[config.mk]
export PLATFORM = asap7
export DESIGN_NAME = cpu_sequencer
export DESIGN_NICKNAME = d
export VERILOG_FILES = /design/src/rtl/cpu_sequencer.sv
export SDC_FILE = /design/constraint.sdc
export NUM_CORES = 1
export LEC_CHECK = 0
export BUFFER_PORTS_ARGS = -buffer_cell BUFx4_ASAP7_75t_R
export CAP_MARGIN = 20
export CORE_UTILIZATION = 40
export CORNER = BC
export DETAILED_ROUTE_END_ITERATION = 6
export SYNTH_ARGS = -nofsm -noshare
export SYNTH_HDL_FRONTEND = slang
export SYNTH_SLANG_ARGS = --single-unit
[constraint.sdc]
# times in ps, capacitances in fF
create_clock -name clk -period 220 [get_ports clk]
set_input_delay 22 -clock clk [delete_from_list [all_inputs] [get_ports clk]]
set_output_delay 22 -clock clk [all_outputs]
set_load 1 [all_outputs]
[src/rtl/cpu_sequencer.sv]
// cpu_sequencer: control FSM that steps the 8-bit multicycle CPU through
// fetch, decode, register read, execute, data-memory access, writeback
// select, writeback and PC update, one strobe per phase.
//
// Handshakes:
// - start is a level. It is honoured only in IDLE and HALT.
// - mem_ready is sampled only while in MEM. A cycle in MEM with
//   mem_ready=1 completes the access.
//
// Optional feature: define CPU_SEQ_MEM_SKIP_EN to let non-memory
// instructions bypass MEM and go straight from EXEC to WBSEL.
module cpu_sequencer #(
    parameter int MEM_TIMEOUT = 15,
    parameter int CNT_W       = 16
) (
    input  logic             clk,
    input  logic             rst_n,
    input  logic             start,
    input  logic [7:0]       instruction,
    input  logic             mem_r_en,
    input  logic             mem_w_en,
    input  logic             reg_w_en,
    input  logic             mem_ready,
    output logic [3:0]       state,
    output logic             fetch,
    output logic             decode,
    output logic             reg_rd,
    output logic             execute,
    output logic             access_mem,
    output logic             wb_sel,
    output logic             update_pc,
    output logic             reg_w_strobe,
    output logic             busy,
    output logic             halted,
    output logic             mem_timeout,
    output logic [CNT_W-1:0] instr_count
);

    localparam int WAIT_W = $clog2(MEM_TIMEOUT + 1);

    typedef enum logic [3:0] {
        S_IDLE   = 4'd0,
        S_FETCH  = 4'd1,
        S_DECODE = 4'd2,
        S_REGRD  = 4'd3,
        S_EXEC   = 4'd4,
        S_MEM    = 4'd5,
        S_WBSEL  = 4'd6,
        S_WB     = 4'd7,
        S_PCUPD  = 4'd8,
        S_HALT   = 4'd9
    } state_t;

    state_t            state_q;
    state_t            state_nxt;
    logic              timeout_hit;
    logic              skip_mem;
    logic              wb_q;
    logic [WAIT_W-1:0] wait_cnt;

`ifdef CPU_SEQ_MEM_SKIP_EN
    // Instructions that touch neither read nor write path need no MEM phase.
    assign skip_mem = ~mem_r_en & ~mem_w_en;
`else
    // Enables are not needed for sequencing when every instruction visits MEM.
    logic unused_mem_en;
    assign unused_mem_en = mem_r_en | mem_w_en;
    assign skip_mem      = 1'b0;
`endif

    // Next-state decode; timeout_hit marks the MEM exit caused by the wait limit.
    always_comb begin
        state_nxt   = S_IDLE;
        timeout_hit = 1'b0;
        case (state_q)
            S_IDLE:   state_nxt = start ? S_FETCH : S_IDLE;
            S_FETCH:  state_nxt = S_DECODE;
            S_DECODE: state_nxt = (instruction == 8'h00) ? S_HALT : S_REGRD;
            S_REGRD:  state_nxt = S_EXEC;
            S_EXEC:   state_nxt = skip_mem ? S_WBSEL : S_MEM;
            S_MEM: begin
                if (mem_ready) begin
                    state_nxt = S_WBSEL;
                end else if (wait_cnt == WAIT_W'(MEM_TIMEOUT - 1)) begin
                    // This is the MEM_TIMEOUT-th consecutive cycle without ready.
                    state_nxt   = S_HALT;
                    timeout_hit = 1'b1;
                end else begin
                    state_nxt = S_MEM;
                end
            end
            S_WBSEL:  state_nxt = S_WB;
            S_WB:     state_nxt = S_PCUPD;
            S_PCUPD:  state_nxt = S_FETCH;
            S_HALT:   state_nxt = start ? S_FETCH : S_HALT;
            default:  state_nxt = S_IDLE;
        endcase
    end

    // State register, registered phase strobes (decoded from the next state so
    // they line up with the state register), wait counter, error flag, counter.
    always_ff @(posedge clk) begin
        if (!rst_n) begin
            state_q     <= S_IDLE;
            fetch       <= 1'b0;
            decode      <= 1'b0;
            reg_rd      <= 1'b0;
            execute     <= 1'b0;
            access_mem  <= 1'b0;
            wb_sel      <= 1'b0;
            wb_q        <= 1'b0;
            update_pc   <= 1'b0;
            busy        <= 1'b0;
            halted      <= 1'b0;
            mem_timeout <= 1'b0;
            wait_cnt    <= '0;
            instr_count <= '0;
        end else begin
            state_q    <= state_nxt;
            fetch      <= (state_nxt == S_FETCH);
            decode     <= (state_nxt == S_DECODE);
            reg_rd     <= (state_nxt == S_REGRD);
            execute    <= (state_nxt == S_EXEC);
            access_mem <= (state_nxt == S_MEM);
            wb_sel     <= (state_nxt == S_WBSEL);
            wb_q       <= (state_nxt == S_WB);
            update_pc  <= (state_nxt == S_PCUPD);
            busy       <= (state_nxt != S_IDLE) && (state_nxt != S_HALT);
            halted     <= (state_nxt == S_HALT);

            // Wait counter restarts on each MEM entry and counts ready-less cycles.
            if (state_nxt == S_MEM && state_q != S_MEM) begin
                wait_cnt <= '0;
            end else if (state_q == S_MEM && !mem_ready) begin
                wait_cnt <= wait_cnt + WAIT_W'(1);
            end

            // Sticky until software restarts the core from HALT.
            if (timeout_hit) begin
                mem_timeout <= 1'b1;
            end else if (state_q == S_HALT && start) begin
                mem_timeout <= 1'b0;
            end

            // An instruction retires when its PC update completes.
            if (state_q == S_PCUPD) begin
                instr_count <= instr_count + CNT_W'(1);
            end
        end
    end

    assign state        = state_q;
    assign reg_w_strobe = wb_q & reg_w_en;

endmodule

[asap7_excerpts/config.mk]
# Excerpt of asap7/config.mk
# The design's config.mk overrides what is set with ?=.
export DONT_USE_CELLS          = *x1p*_ASAP7* *xp*_ASAP7*
export DONT_USE_CELLS          += SDF* ICG*
export MIN_ROUTING_LAYER       ?= M2
export MIN_CLK_ROUTING_LAYER   ?= M4
export MAX_ROUTING_LAYER       ?= M7
[asap7_excerpts/tech.lef]
# Excerpt of asap7/lef/asap7_tech_1x_201209.lef
LAYER M2
  TYPE ROUTING ;
  DIRECTION HORIZONTAL ;
  WIDTH 0.018 ;
  PITCH 0.045 0.036 ;
END M2
LAYER M3
  TYPE ROUTING ;
  DIRECTION VERTICAL ;
  PITCH 0.036 ;
  WIDTH 0.018 ;
END M3
LAYER M4
  TYPE ROUTING ;
  DIRECTION HORIZONTAL ;
  PITCH 0.048 ;
  WIDTH 0.024 ;
END M4
LAYER M5
  TYPE ROUTING ;
  DIRECTION VERTICAL ;
  PITCH 0.048 ;
  WIDTH 0.024 ;
END M5
LAYER M6
  TYPE ROUTING ;
  DIRECTION HORIZONTAL ;
  PITCH 0.064 ;
  WIDTH 0.032 ;
END M6
LAYER M7
  TYPE ROUTING ;
  DIRECTION VERTICAL ;
  PITCH 0.064 ;
  WIDTH 0.032 ;
  TYPE ROUTING ;
  DIRECTION VERTICAL ;
END M7
# Excerpt of asap7/lef/asap7sc7p5t_28_R_1x_220121a.lef
SITE asap7sc7p5t
  CLASS CORE ;
  SIZE 0.054 BY 0.270 ;
END asap7sc7p5t
[asap7_excerpts/setRC.tcl]
# Excerpt of asap7/setRC.tcl
# kohm/um and fF/um, for estimates until the routed wires are extracted.
set_layer_rc -layer M2 -resistance 4.62311E-02 -capacitance 1.84542E-01
set_layer_rc -layer M3 -resistance 3.63251E-02 -capacitance 1.53955E-01
set_layer_rc -layer M4 -resistance 2.03083E-02 -capacitance 1.89434E-01
set_layer_rc -layer M5 -resistance 1.93005E-02 -capacitance 1.71593E-01
set_layer_rc -layer M6 -resistance 1.18619E-02 -capacitance 1.76146E-01
set_layer_rc -layer M7 -resistance 1.25311E-02 -capacitance 1.47030E-01
set_wire_rc -signal -resistance 3.23151E-02 -capacitance 1.73323E-01
set_wire_rc -clock -resistance 5.13971E-02 -capacitance 1.44549E-01
[asap7_excerpts/cells.lib]
/* Excerpt of the cell library that the flow read, with its values unchanged. It holds, for a
   selection of cell families, the type with the most total area after synthesis of run 1. Some
   cells of the worst setup path after synthesis of run 1 are included. Some of that path's arcs
   have their delay table, with only the index points near the path's slews and loads. All files
   have the units and conditions of the first. Everything else is left out. */
/* asap7/lib/NLDM/asap7sc7p5t_INVBUF_RVT_FF_nldm_220122.lib.gz */
library (asap7sc7p5t_INVBUF_RVT_FF_nldm_211120) {
  delay_model : table_lookup;
  capacitive_load_unit (1,ff);
  leakage_power_unit : "1pW";
  time_unit : "1ps";
  voltage_unit : "1V";
  nom_temperature : 0;
  nom_voltage : 0.77;
  operating_conditions (PVT_0P77V_0C) {
    process : 1;
    temperature : 0;
    voltage : 0.77;
  }
  lu_table_template (delay_template_7x7_x1) {
    variable_1 : input_net_transition;
    variable_2 : total_output_net_capacitance;
  }
  cell (BUFx6f_ASAP7_75t_R) {
    area : 0.1458;
    pin (Y) {
      direction : output;
      function : "A";
      max_capacitance : 184.32;
      timing () {
        related_pin : "A";
        timing_sense : positive_unate;
        timing_type : combinational;
        cell_rise (delay_template_7x7_x1) {
          index_1 ("10, 20");
          index_2 ("2.88, 5.76, 11.52, 23.04");
          values ( \
            "12.7552, 14.4453, 17.3573, 22.7503", \
            "15.2904, 17.0001, 19.9247, 25.3504" \
          );
        }
      }
    }
    pin (A) {
      direction : input;
      capacitance : 1.33316;
      rise_capacitance : 1.33316;
      fall_capacitance : 1.32962;
    }
  }
  cell (INVx1_ASAP7_75t_R) {
    area : 0.04374;
    leakage_power () {
      value : 32.6162;
    }
    pin (Y) {
      direction : output;
      function : "!A";
      max_capacitance : 46.08;
    }
    pin (A) {
      direction : input;
      capacitance : 0.683716;
      rise_capacitance : 0.683678;
      fall_capacitance : 0.683716;
    }
  }
  cell (INVx2_ASAP7_75t_R) {
    area : 0.05832;
    pin (Y) {
      direction : output;
      function : "!A";
      max_capacitance : 92.16;
      timing () {
        related_pin : "A";
        timing_sense : negative_unate;
        timing_type : combinational;
        cell_fall (delay_template_7x7_x1) {
          index_1 ("10, 20, 40");
          index_2 ("2.88, 5.76");
          values ( \
            "7.70026, 11.1566", \
            "9.84565, 14.151", \
            "12.6278, 18.3764" \
          );
        }
      }
    }
    pin (A) {
      direction : input;
      capacitance : 1.32045;
      rise_capacitance : 1.31949;
      fall_capacitance : 1.32045;
    }
  }
}
/* asap7/lib/NLDM/asap7sc7p5t_SIMPLE_RVT_FF_nldm_211120.lib.gz */
library (asap7sc7p5t_SIMPLE_RVT_FF_nldm_250407) {
  lu_table_template (delay_template_7x7) {
    variable_1 : input_net_transition;
    variable_2 : total_output_net_capacitance;
  }
  cell (AND2x2_ASAP7_75t_R) {
    area : 0.08748;
    pin (Y) {
      direction : output;
      function : "(A * B)";
      max_capacitance : 92.16;
      timing () {
        related_pin : "B";
        timing_sense : positive_unate;
        timing_type : combinational;
        cell_rise (delay_template_7x7) {
          index_1 ("5, 10, 20");
          index_2 ("1.44, 2.88");
          values ( \
            "14.5526, 17.064", \
            "16.0074, 18.5079", \
            "18.674, 21.1732" \
          );
        }
      }
    }
    pin (A) {
      direction : input;
      capacitance : 0.565527;
      rise_capacitance : 0.565527;
      fall_capacitance : 0.554236;
    }
    pin (B) {
      direction : input;
      capacitance : 0.577011;
      rise_capacitance : 0.576139;
      fall_capacitance : 0.577011;
    }
  }
  cell (AND3x1_ASAP7_75t_R) {
    area : 0.08748;
    cell_leakage_power : 64.4823;
    leakage_power () {
      value : 64.4823;
    }
    pin (Y) {
      direction : output;
      function : "(A * B * C)";
      max_capacitance : 46.08;
    }
    pin (A) {
      direction : input;
      capacitance : 0.653322;
      rise_capacitance : 0.652422;
      fall_capacitance : 0.653322;
    }
    pin (B) {
      direction : input;
      capacitance : 0.612447;
      rise_capacitance : 0.612447;
      fall_capacitance : 0.601276;
    }
    pin (C) {
      direction : input;
      capacitance : 0.645417;
      rise_capacitance : 0.645417;
      fall_capacitance : 0.633478;
    }
  }
  cell (OR5x1_ASAP7_75t_R) {
    area : 0.11664;
    pin (Y) {
      direction : output;
      function : "(A) + (B) + (C) + (D) + (E)";
      max_capacitance : 46.08;
      timing () {
        related_pin : "B";
        timing_sense : positive_unate;
        timing_type : combinational;
        cell_fall (delay_template_7x7) {
          index_1 ("5, 10, 20, 40");
          index_2 ("0.72, 1.44, 2.88");
          values ( \
            "27.619, 30.7983, 35.9428", \
            "28.5754, 31.7457, 36.8997", \
            "30.6456, 33.8186, 38.9584", \
            "34.6986, 37.9151, 43.0967" \
          );
        }
      }
    }
    pin (A) {
      direction : input;
      capacitance : 0.56734;
      rise_capacitance : 0.56734;
      fall_capacitance : 0.565436;
    }
    pin (B) {
      direction : input;
      capacitance : 0.522478;
      rise_capacitance : 0.511084;
      fall_capacitance : 0.522478;
    }
    pin (C) {
      direction : input;
      capacitance : 0.520474;
      rise_capacitance : 0.508527;
      fall_capacitance : 0.520474;
    }
    pin (D) {
      direction : input;
      capacitance : 0.52088;
      rise_capacitance : 0.508005;
      fall_capacitance : 0.52088;
    }
    pin (E) {
      direction : input;
      capacitance : 0.561649;
      rise_capacitance : 0.547954;
      fall_capacitance : 0.561649;
    }
  }
  cell (XOR2x2_ASAP7_75t_R) {
    area : 0.16038;
    pin (Y) {
      direction : output;
      function : "(A * !B) + (!A * B)";
      max_capacitance : 92.16;
      timing () {
        related_pin : "B";
        timing_sense : non_unate;
        timing_type : combinational;
        cell_rise (delay_template_7x7) {
          index_1 ("5, 10, 20");
          index_2 ("1.44, 2.88");
          values ( \
            "23.7563, 26.3745", \
            "25.3921, 28.0178", \
            "28.3523, 30.9757" \
          );
        }
      }
    }
    pin (A) {
      direction : input;
      capacitance : 0.995826;
      rise_capacitance : 0.918719;
      fall_capacitance : 0.995826;
    }
    pin (B) {
      direction : input;
      capacitance : 1.08174;
      rise_capacitance : 1.08174;
      fall_capacitance : 1.0752;
    }
  }
}
/* asap7/lib/NLDM/asap7sc7p5t_SEQ_RVT_FF_nldm_220123.lib */
library (asap7sc7p5t_SEQ_RVT_FF_nldm_220123) {
  lu_table_template (delay_template_7x7) {
    variable_1 : input_net_transition;
    variable_2 : total_output_net_capacitance;
  }
  cell (DFFHQNx1_ASAP7_75t_R) {
    area : 0.2916;
    leakage_power () {
      value : 150.698;
    }
    pin (QN) {
      direction : output;
      function : "IQN";
      max_capacitance : 46.08;
      timing () {
        related_pin : "CLK";
        timing_sense : non_unate;
        timing_type : rising_edge;
        cell_rise (delay_template_7x7) {
          index_1 ("5, 10");
          index_2 ("0.72, 1.44");
          values ( \
            "33.7549, 37.0862", \
            "35.3278, 38.6193" \
          );
        }
      }
    }
    pin (CLK) {
      direction : input;
      capacitance : 0.52201;
      rise_capacitance : 0.517449;
      fall_capacitance : 0.52201;
    }
    pin (D) {
      direction : input;
      capacitance : 0.62135;
      rise_capacitance : 0.62135;
      fall_capacitance : 0.619256;
    }
    ff (IQN,IQNN) {
      clocked_on : "CLK";
      next_state : "!D";
    }
  }
}
### The excerpt's cells in the synthesized netlist of run 1

Instances and area:

| library cell | count | total area (um2) |
|---|---|---|
| DFFHQNx1 | 35 | 10.206 |
| AND3x1 | 19 | 1.662 |
| AND2x2 | 16 | 1.400 |
| INVx1 | 31 | 1.356 |
| OR5x1 | 9 | 1.050 |
| BUFx6f | 2 | 0.292 |
| XOR2x2 | 1 | 0.160 |
| INVx2 | 1 | 0.058 |
| other types (25) | 82 | 8.792 |
| all cells | 196 | 24.976 |

### Slew, load and delay along the worst setup path after synthesis of run 1

Ideal clock, no wire load.

| launch | value |
|---|---|
| kind | register to register |
| clock arrival at the launching flip-flop | 0.0 ps |

Arc by arc:

| library cell | pins | edge in and out | input transition (ps) | load capacitance (fF) | cell delay (ps) |
|---|---|---|---|---|---|
| DFFHQNx1 | CLK to QN | rise to rise | 0.0 | 1.33 | 35.1 |
| BUFx6f | A to Y | rise to rise | 16.7 | 8.94 | 17.8 |
| INVx2 | A to Y | rise to fall | 12.5 | 4.55 | 10.4 |
| OR5x1 | B to Y | fall to fall | 13.7 | 0.69 | 29.2 |
| BUFx3 | A to Y | fall to fall | 11.5 | 5.23 | 18.1 |
| OR4x1 | D to Y | fall to fall | 12.0 | 1.68 | 30.2 |
| XOR2x2 | B to Y | fall to rise | 15.1 | 0.58 | 25.3 |
| AND2x2 | B to Y | rise to rise | 6.6 | 0.62 | 13.6 |

| at the end point | value |
|---|---|
| arrival time | 179.6 ps |
| data required time | 205.0 ps |
| path slack | 25.4 ps |

==> results of run 1 <==
==> power by group through the flow <==
stage / clock (mW) / sequential [mW] / combinational [mW]
3_5_place_dp: 0 / 0.285 / 0.163
5_1_grt: 0.162 / 0.275 / 0.170
6_report: 0.152 / 0.274 / 0.163
2_1_floorplan: 0 / 0.284 / 0.117
3_3_place_gp: 0 / 0.285 / 0.163
4_1_cts: 0.156 / 0.275 / 0.163
==> logic make-up (layout without fill, tap and decap cells) <==
logic type,after synthesis,in the layout,synth area share
buffers and inverters,45,93,0.1027
AOI/OAI and AO/OA,16,16,0.08231
DFF,35,35,0.4086
and+or+nand+nor,92,92,0.3532
xor gates and xnor gates,8,8,0.05312
==> final cells by class <==
cell class / count / area share
clock buffer: 8 / 0.02364
tap: 56 / 0.05192
inverter: 33 / 0.04729
sequential: 35 / 0.3245
timing repair buffer: 52 / 0.1646
multi-input combinational: 116 / 0.3880
==> routing by layer <==
metal  part of all wire  wire, um
M2                 0.44       198
M3                 0.43       196
M4                0.062        28
M5                0.064        29
M6                    0         0
M7                    0         0
==> sequential cells by signal, indices dropped and copies added, names as in the netlist <==
signal,flops
mem_timeout,1
execute,1
busy,1
wait_cnt,4
update_pc,1
state,4
access_mem,1
wb_sel,1
wb_q,1
decode,1
fetch,1
halted,1
instr_count,16
reg_rd,1
==> path summary, 6_finish.rpt <==
path                        start         endpoint  slack [ps]  depth (start not counted)
setup / recovery   instr_count[1]   instr_count[7]          22                          5
hold / removal          mem_ready           wb_sel           7                          2
setup reg to reg   instr_count[1]   instr_count[7]          22                          5
hold reg to reg   instr_count[14]  instr_count[14]          49                          2
==> metrics by stage <==
stage	instances	power, mW	area (sq um)	util	hold WS (ps)
2_1_floorplan	196	0.4012	24.98	-	26.80
4_1_cts	300	0.5935	31.45	0.5313	5.871
6_report	300	0.5903	31.45	0.5313	7.145
3_5_place_dp	292	0.4475	30.71	0.5187	48.17
3_3_place_gp	292	0.4479	30.71	0.5187	48.30
5_1_grt	300	0.6083	31.45	0.5313	4.041
==> layout by cell type (no fill, tap or decap), types with 2 or more instances in the layout <==
master,Yosys,final
BUFx4,0,43
INVx1,31,31
OR3x4,2,2
AND5x1,2,2
XNOR2x1,3,3
OR4x2,2,2
DFFHQNx1,35,35
OAI21x1,3,3
OR2x2,5,5
AOI211x1,2,2
BUFx2,6,7
NAND2x1,12,12
AND2x2,16,16
BUFx3,4,9
AND3x1,19,19
OR4x1,11,11
OR5x1,9,9
AO21x1,3,3
OR3x1,6,6
AOI21x1,2,2
NOR2x1,4,4
OAI22x1,2,2
XNOR2x2,4,4
AND4x1,2,2
==> critical path: cells and delay by family, from the launching register on <==
kind	cells	cell delay [ps]
simple gates	4	132
flops	1	47
xor+xnor	1	12
==> metrics.cfg, run 1 <==
[outcome]
status = finished clean

[power]
vdd_drop_max_uv = 3586
comb_power_share = 0.277
power_switching_mw = 0.1737
switching_share = 0.2943
p_int_mw = 0.4166
leakagePower_nw = 20.78
p_per_area_nw_per_um2 = 18770
seqPwrFrac = 0.465
clkPwrFrac = 0.258

[worst_setup_path]
cp-end-kind = register
cpPeakStageDelay_ps = 52
crit_required_ps = 252
crit_top_cell = OR5x1
crit_slowest_cell = OR5x1
path_max_fanout = 9
cp.arrival_ps = 229
start_kind = register
critPathKind = register to register
cp_cell_sequence = OR2x2 > OR5x1 > OR5x1 > XNOR2x1 > AND2x4

[route]
dr.first_iter.drc_count = 29
dr.pass1.iters = 2
routedWlPerCell_um = 1.507
final_antenna_net_count = 0
viasPerCell = 5.997
vias = 1799
drcViolationCount = 0
wirelength_um = 452

[clock_tree]
postCtsSetupBuffers = 0
htree_levels = 2
numCtsBuffers = 5
cts_tree = built
cts_resized = 0
cts_hold_buf = 0
clkTransAtPathRegs_ps = 24
clock-root-buffer = BUFx2
ctsLongestPathBuffers = 2
clk_latency_ps = 38
cts_sinks = 35

[sta]
worst_pin_slew_ps = 48.41
rsz0062_at_grt = no
maxSlewViolCount = 0
finalHoldViolations = 0
finalCritPeriodShare = 0.8985
setup_viol = 0
finalSetupTns_ps = 0
setup_ws_ps = 22.33
period_needed_ps = 197.7
clock_skew_ps = 3.427
maxSlewHeadroom = 0.8487
max_freq_ghz = 5.059

[flow_run]
cap_violations = 0

[cells_and_area]
fill_cells = 341
final-seq-area_sq_um = 10.21
diodes = 0
syn2layout_area_growth_pct = 25.92
multi_input_area_sq_um = 12.20
drive_gt1_frac = 0.3934
fin_nets = 258

[yosys]
synth_most_common_cell = DFFHQNx1
synthFlopType = DFFHQNx1
synth.avg_cell_area_sq_um = 0.1274
synth_commonest_cells = 35 x DFFHQNx1, 31 x INVx1, 19 x AND3x1
yosys.area.top_type = DFFHQNx1
syn_area_sq_um = 24.98
synth_cell_type_count = 33
yosys_warnings = 1
async_reset_ff_frac = 0
synth-seq-cells = 35
synth_top_area_share = 0.4086
yosysSeqAreaShare = 0.4086
synth_nets = 211
postSynthCellCount = 196
synth.area.top_cells = DFFHQNx1 41%, AND3x1 6.7%, AND2x2 5.6%, INVx1 5.4%, OR4x1 4.5%

[worst_hold_path]
min_path_type = input port to register

[floorplan]
core_area_sq_um = 59.19
initial_utilization = 0.4219
io-pin-count = 46
num_rows = 28
fp.dieH_um = 9.901
die_area_sq_um = 98.03
die_w_um = 9.901

[grt]
use_m2 = 0.1406
first_global_vias = 1723
grt.total_usage = 0.05988
grt_pass1_wl_um = 761
grt_util_m3 = 0.1023
grt_max_degree = 27
top_usage_layer = M2
overflow = 0
globalRoutem4Util = 0.02191

[placed_design]
io_buffers = 43
gp_congestion = 0.5277
dp_slack_ps = 19.08
dp_hpwl_um = 346.2

No activity file was read; power rests on OpenSTA's default activity.
==> run 2, diff against run 1 <==
--- a/config.mk
+++ b/config.mk
@@ -10,6 +10,7 @@
 export CORE_UTILIZATION = 40
 export CORNER = BC
 export DETAILED_ROUTE_END_ITERATION = 6
+export RECOVER_POWER = 50
 export SYNTH_ARGS = -nofsm -noshare
 export SYNTH_HDL_FRONTEND = slang
 export SYNTH_SLANG_ARGS = --single-unit
==> metrics.cfg, run 2 (synthesis results as in run 1) <==
[grt]
grt_pass1_wl_um = 761
grt_max_degree = 27
first_global_vias = 1723
grt.total_usage = 0.05988
overflow = 0

[clock_tree]
cts_hold_buf = 0
postCtsSetupBuffers = 0
htree_levels = 2
cts_tree = built
cts_sinks = 35
cts_resized = 0
clk_latency_ps = 38
clock-root-buffer = BUFx2
ctsLongestPathBuffers = 2
clkTransAtPathRegs_ps = 25
numCtsBuffers = 5

[route]
drt-m2-wl_um = 197
dr.pass1.iters = 2
top_layer = M5
routedWlPerCell_um = 1.510
routed-wl-m3_um = 196
dr_wl_m4_um = 29
vias = 1811
viasPerCell = 6.037
dr.first_iter.drc_count = 33
final_antenna_net_count = 0
wirelength_um = 453
drcViolationCount = 0

[cells_and_area]
final_cell_mix = 43 x BUFx4, 35 x DFFHQNx1, 32 x INVx1, 19 x AND3x1, 16 x AND2x2
diodes = 0
fin_nets = 258
syn2layout_area_growth_pct = 25.57
largest_reg_flops = 16
largest_register = instr_count
layout.cells.non_filler = 300
final_common_cell = BUFx4
drive_gt1_frac = 0.3893
fill_cells = 345

[worst_setup_path]
cp.arrival_ps = 229
path_max_fanout = 9
critPathKind = register to register
cp-end-kind = register
start_kind = register
crit_required_ps = 252

[sta]
setup_ws_ps = 22.46
finalCritPeriodShare = 0.8979
clock_skew_ps = 3.461
maxSlewViolCount = 0
finalSetupTns_ps = 0
finalHoldViolations = 0
setup_viol = 0
maxSlewHeadroom = 0.8493
max_freq_ghz = 5.062
worst_pin_slew_ps = 48.22
rsz0062_at_grt = no
period_needed_ps = 197.5

[power]
power_mw = 0.5875
leakagePower_nw = 20.56
p_per_area_nw_per_um2 = 18730
vdd_drop_max_uv = 3582

[floorplan]
fp.dieH_um = 9.901
io-pin-count = 46
initial_utilization = 0.4219
core_area_sq_um = 59.19
die_area_sq_um = 98.03
die_w_um = 9.901
num_rows = 28

[placed_design]
dp_hpwl_um = 346.2
gp_congestion = 0.5277
io_buffers = 43
dp_slack_ps = 19.08
place_inst = 292

[flow_run]
cap_violations = 0

[outcome]
status = finished clean

[worst_hold_path]
min_path_type = input port to register

-- run 2: changes by cell type in the layout (fill, tap and decap cells not counted) --
cell,change
BUFx3,-5
INVx1,+1
INVx2,-1
BUFx2,+5
-- run 2: final timing paths --
| kind | start | end | slack, ps | cells past startpoint |
|---|---|---|---|---|
| worst max-delay path | instr_count[1] | instr_count[7] | 22 | 5 |
| worst min-delay path | mem_ready | wb_sel | 7 | 2 |
| worst max register to register | instr_count[1] | instr_count[7] | 22 | 5 |
| worst min register to register | instr_count[14] | instr_count[14] | 49 | 2 |
-- run 2: area by class of cell --
type                            instances  area [sq um]  share of cell area
Multi-Input combinational cell        116         12.20              0.3891
Sequential cell                        35         10.21              0.3254
Timing Repair Buffer                   52         5.103              0.1627
Tap cell                               56         1.633             0.05207
Inverter                               33         1.473             0.04695
Clock buffer                            8        0.7436             0.02371
-- run 2: power by group --
| group | internal [mW] | switching [mW] | leakage [nW] |
|---|---|---|---|
| Combinational | 0.0763 | 0.0849 | 14.3 |
| Sequential | 0.265 | 0.00857 | 5.75 |
| Clock | 0.0727 | 0.0797 | 0.533 |
-- run 2: critical path, stage by stage, from the launching register on --
cell and delay (ps):
DFFHQNx1 47, OR2x2 22, OR5x1 52, OR5x1 43, XNOR2x1 12, AND2x4 15
-- run 2: through the flow --
stage | cell area, sq um | hold WS [ps] | util
finish | 31.36 | 7.047 | 0.5298
global route | 31.36 | 4.052 | 0.5298
CTS | 31.45 | 5.871 | 0.5313
detailed placement | 30.71 | 48.17 | 0.5187
global placement | 30.71 | 48.30 | 0.5187
floorplan | 24.98 | 26.80 | -
-- run 2: layer usage --
layer	global-route usage	up-vias
M4	0.02191	35
M6	0	0
M3	0.1023	91
M2	0.1406	937
M1	-	748
M5	0.03144	0
M7	0	-
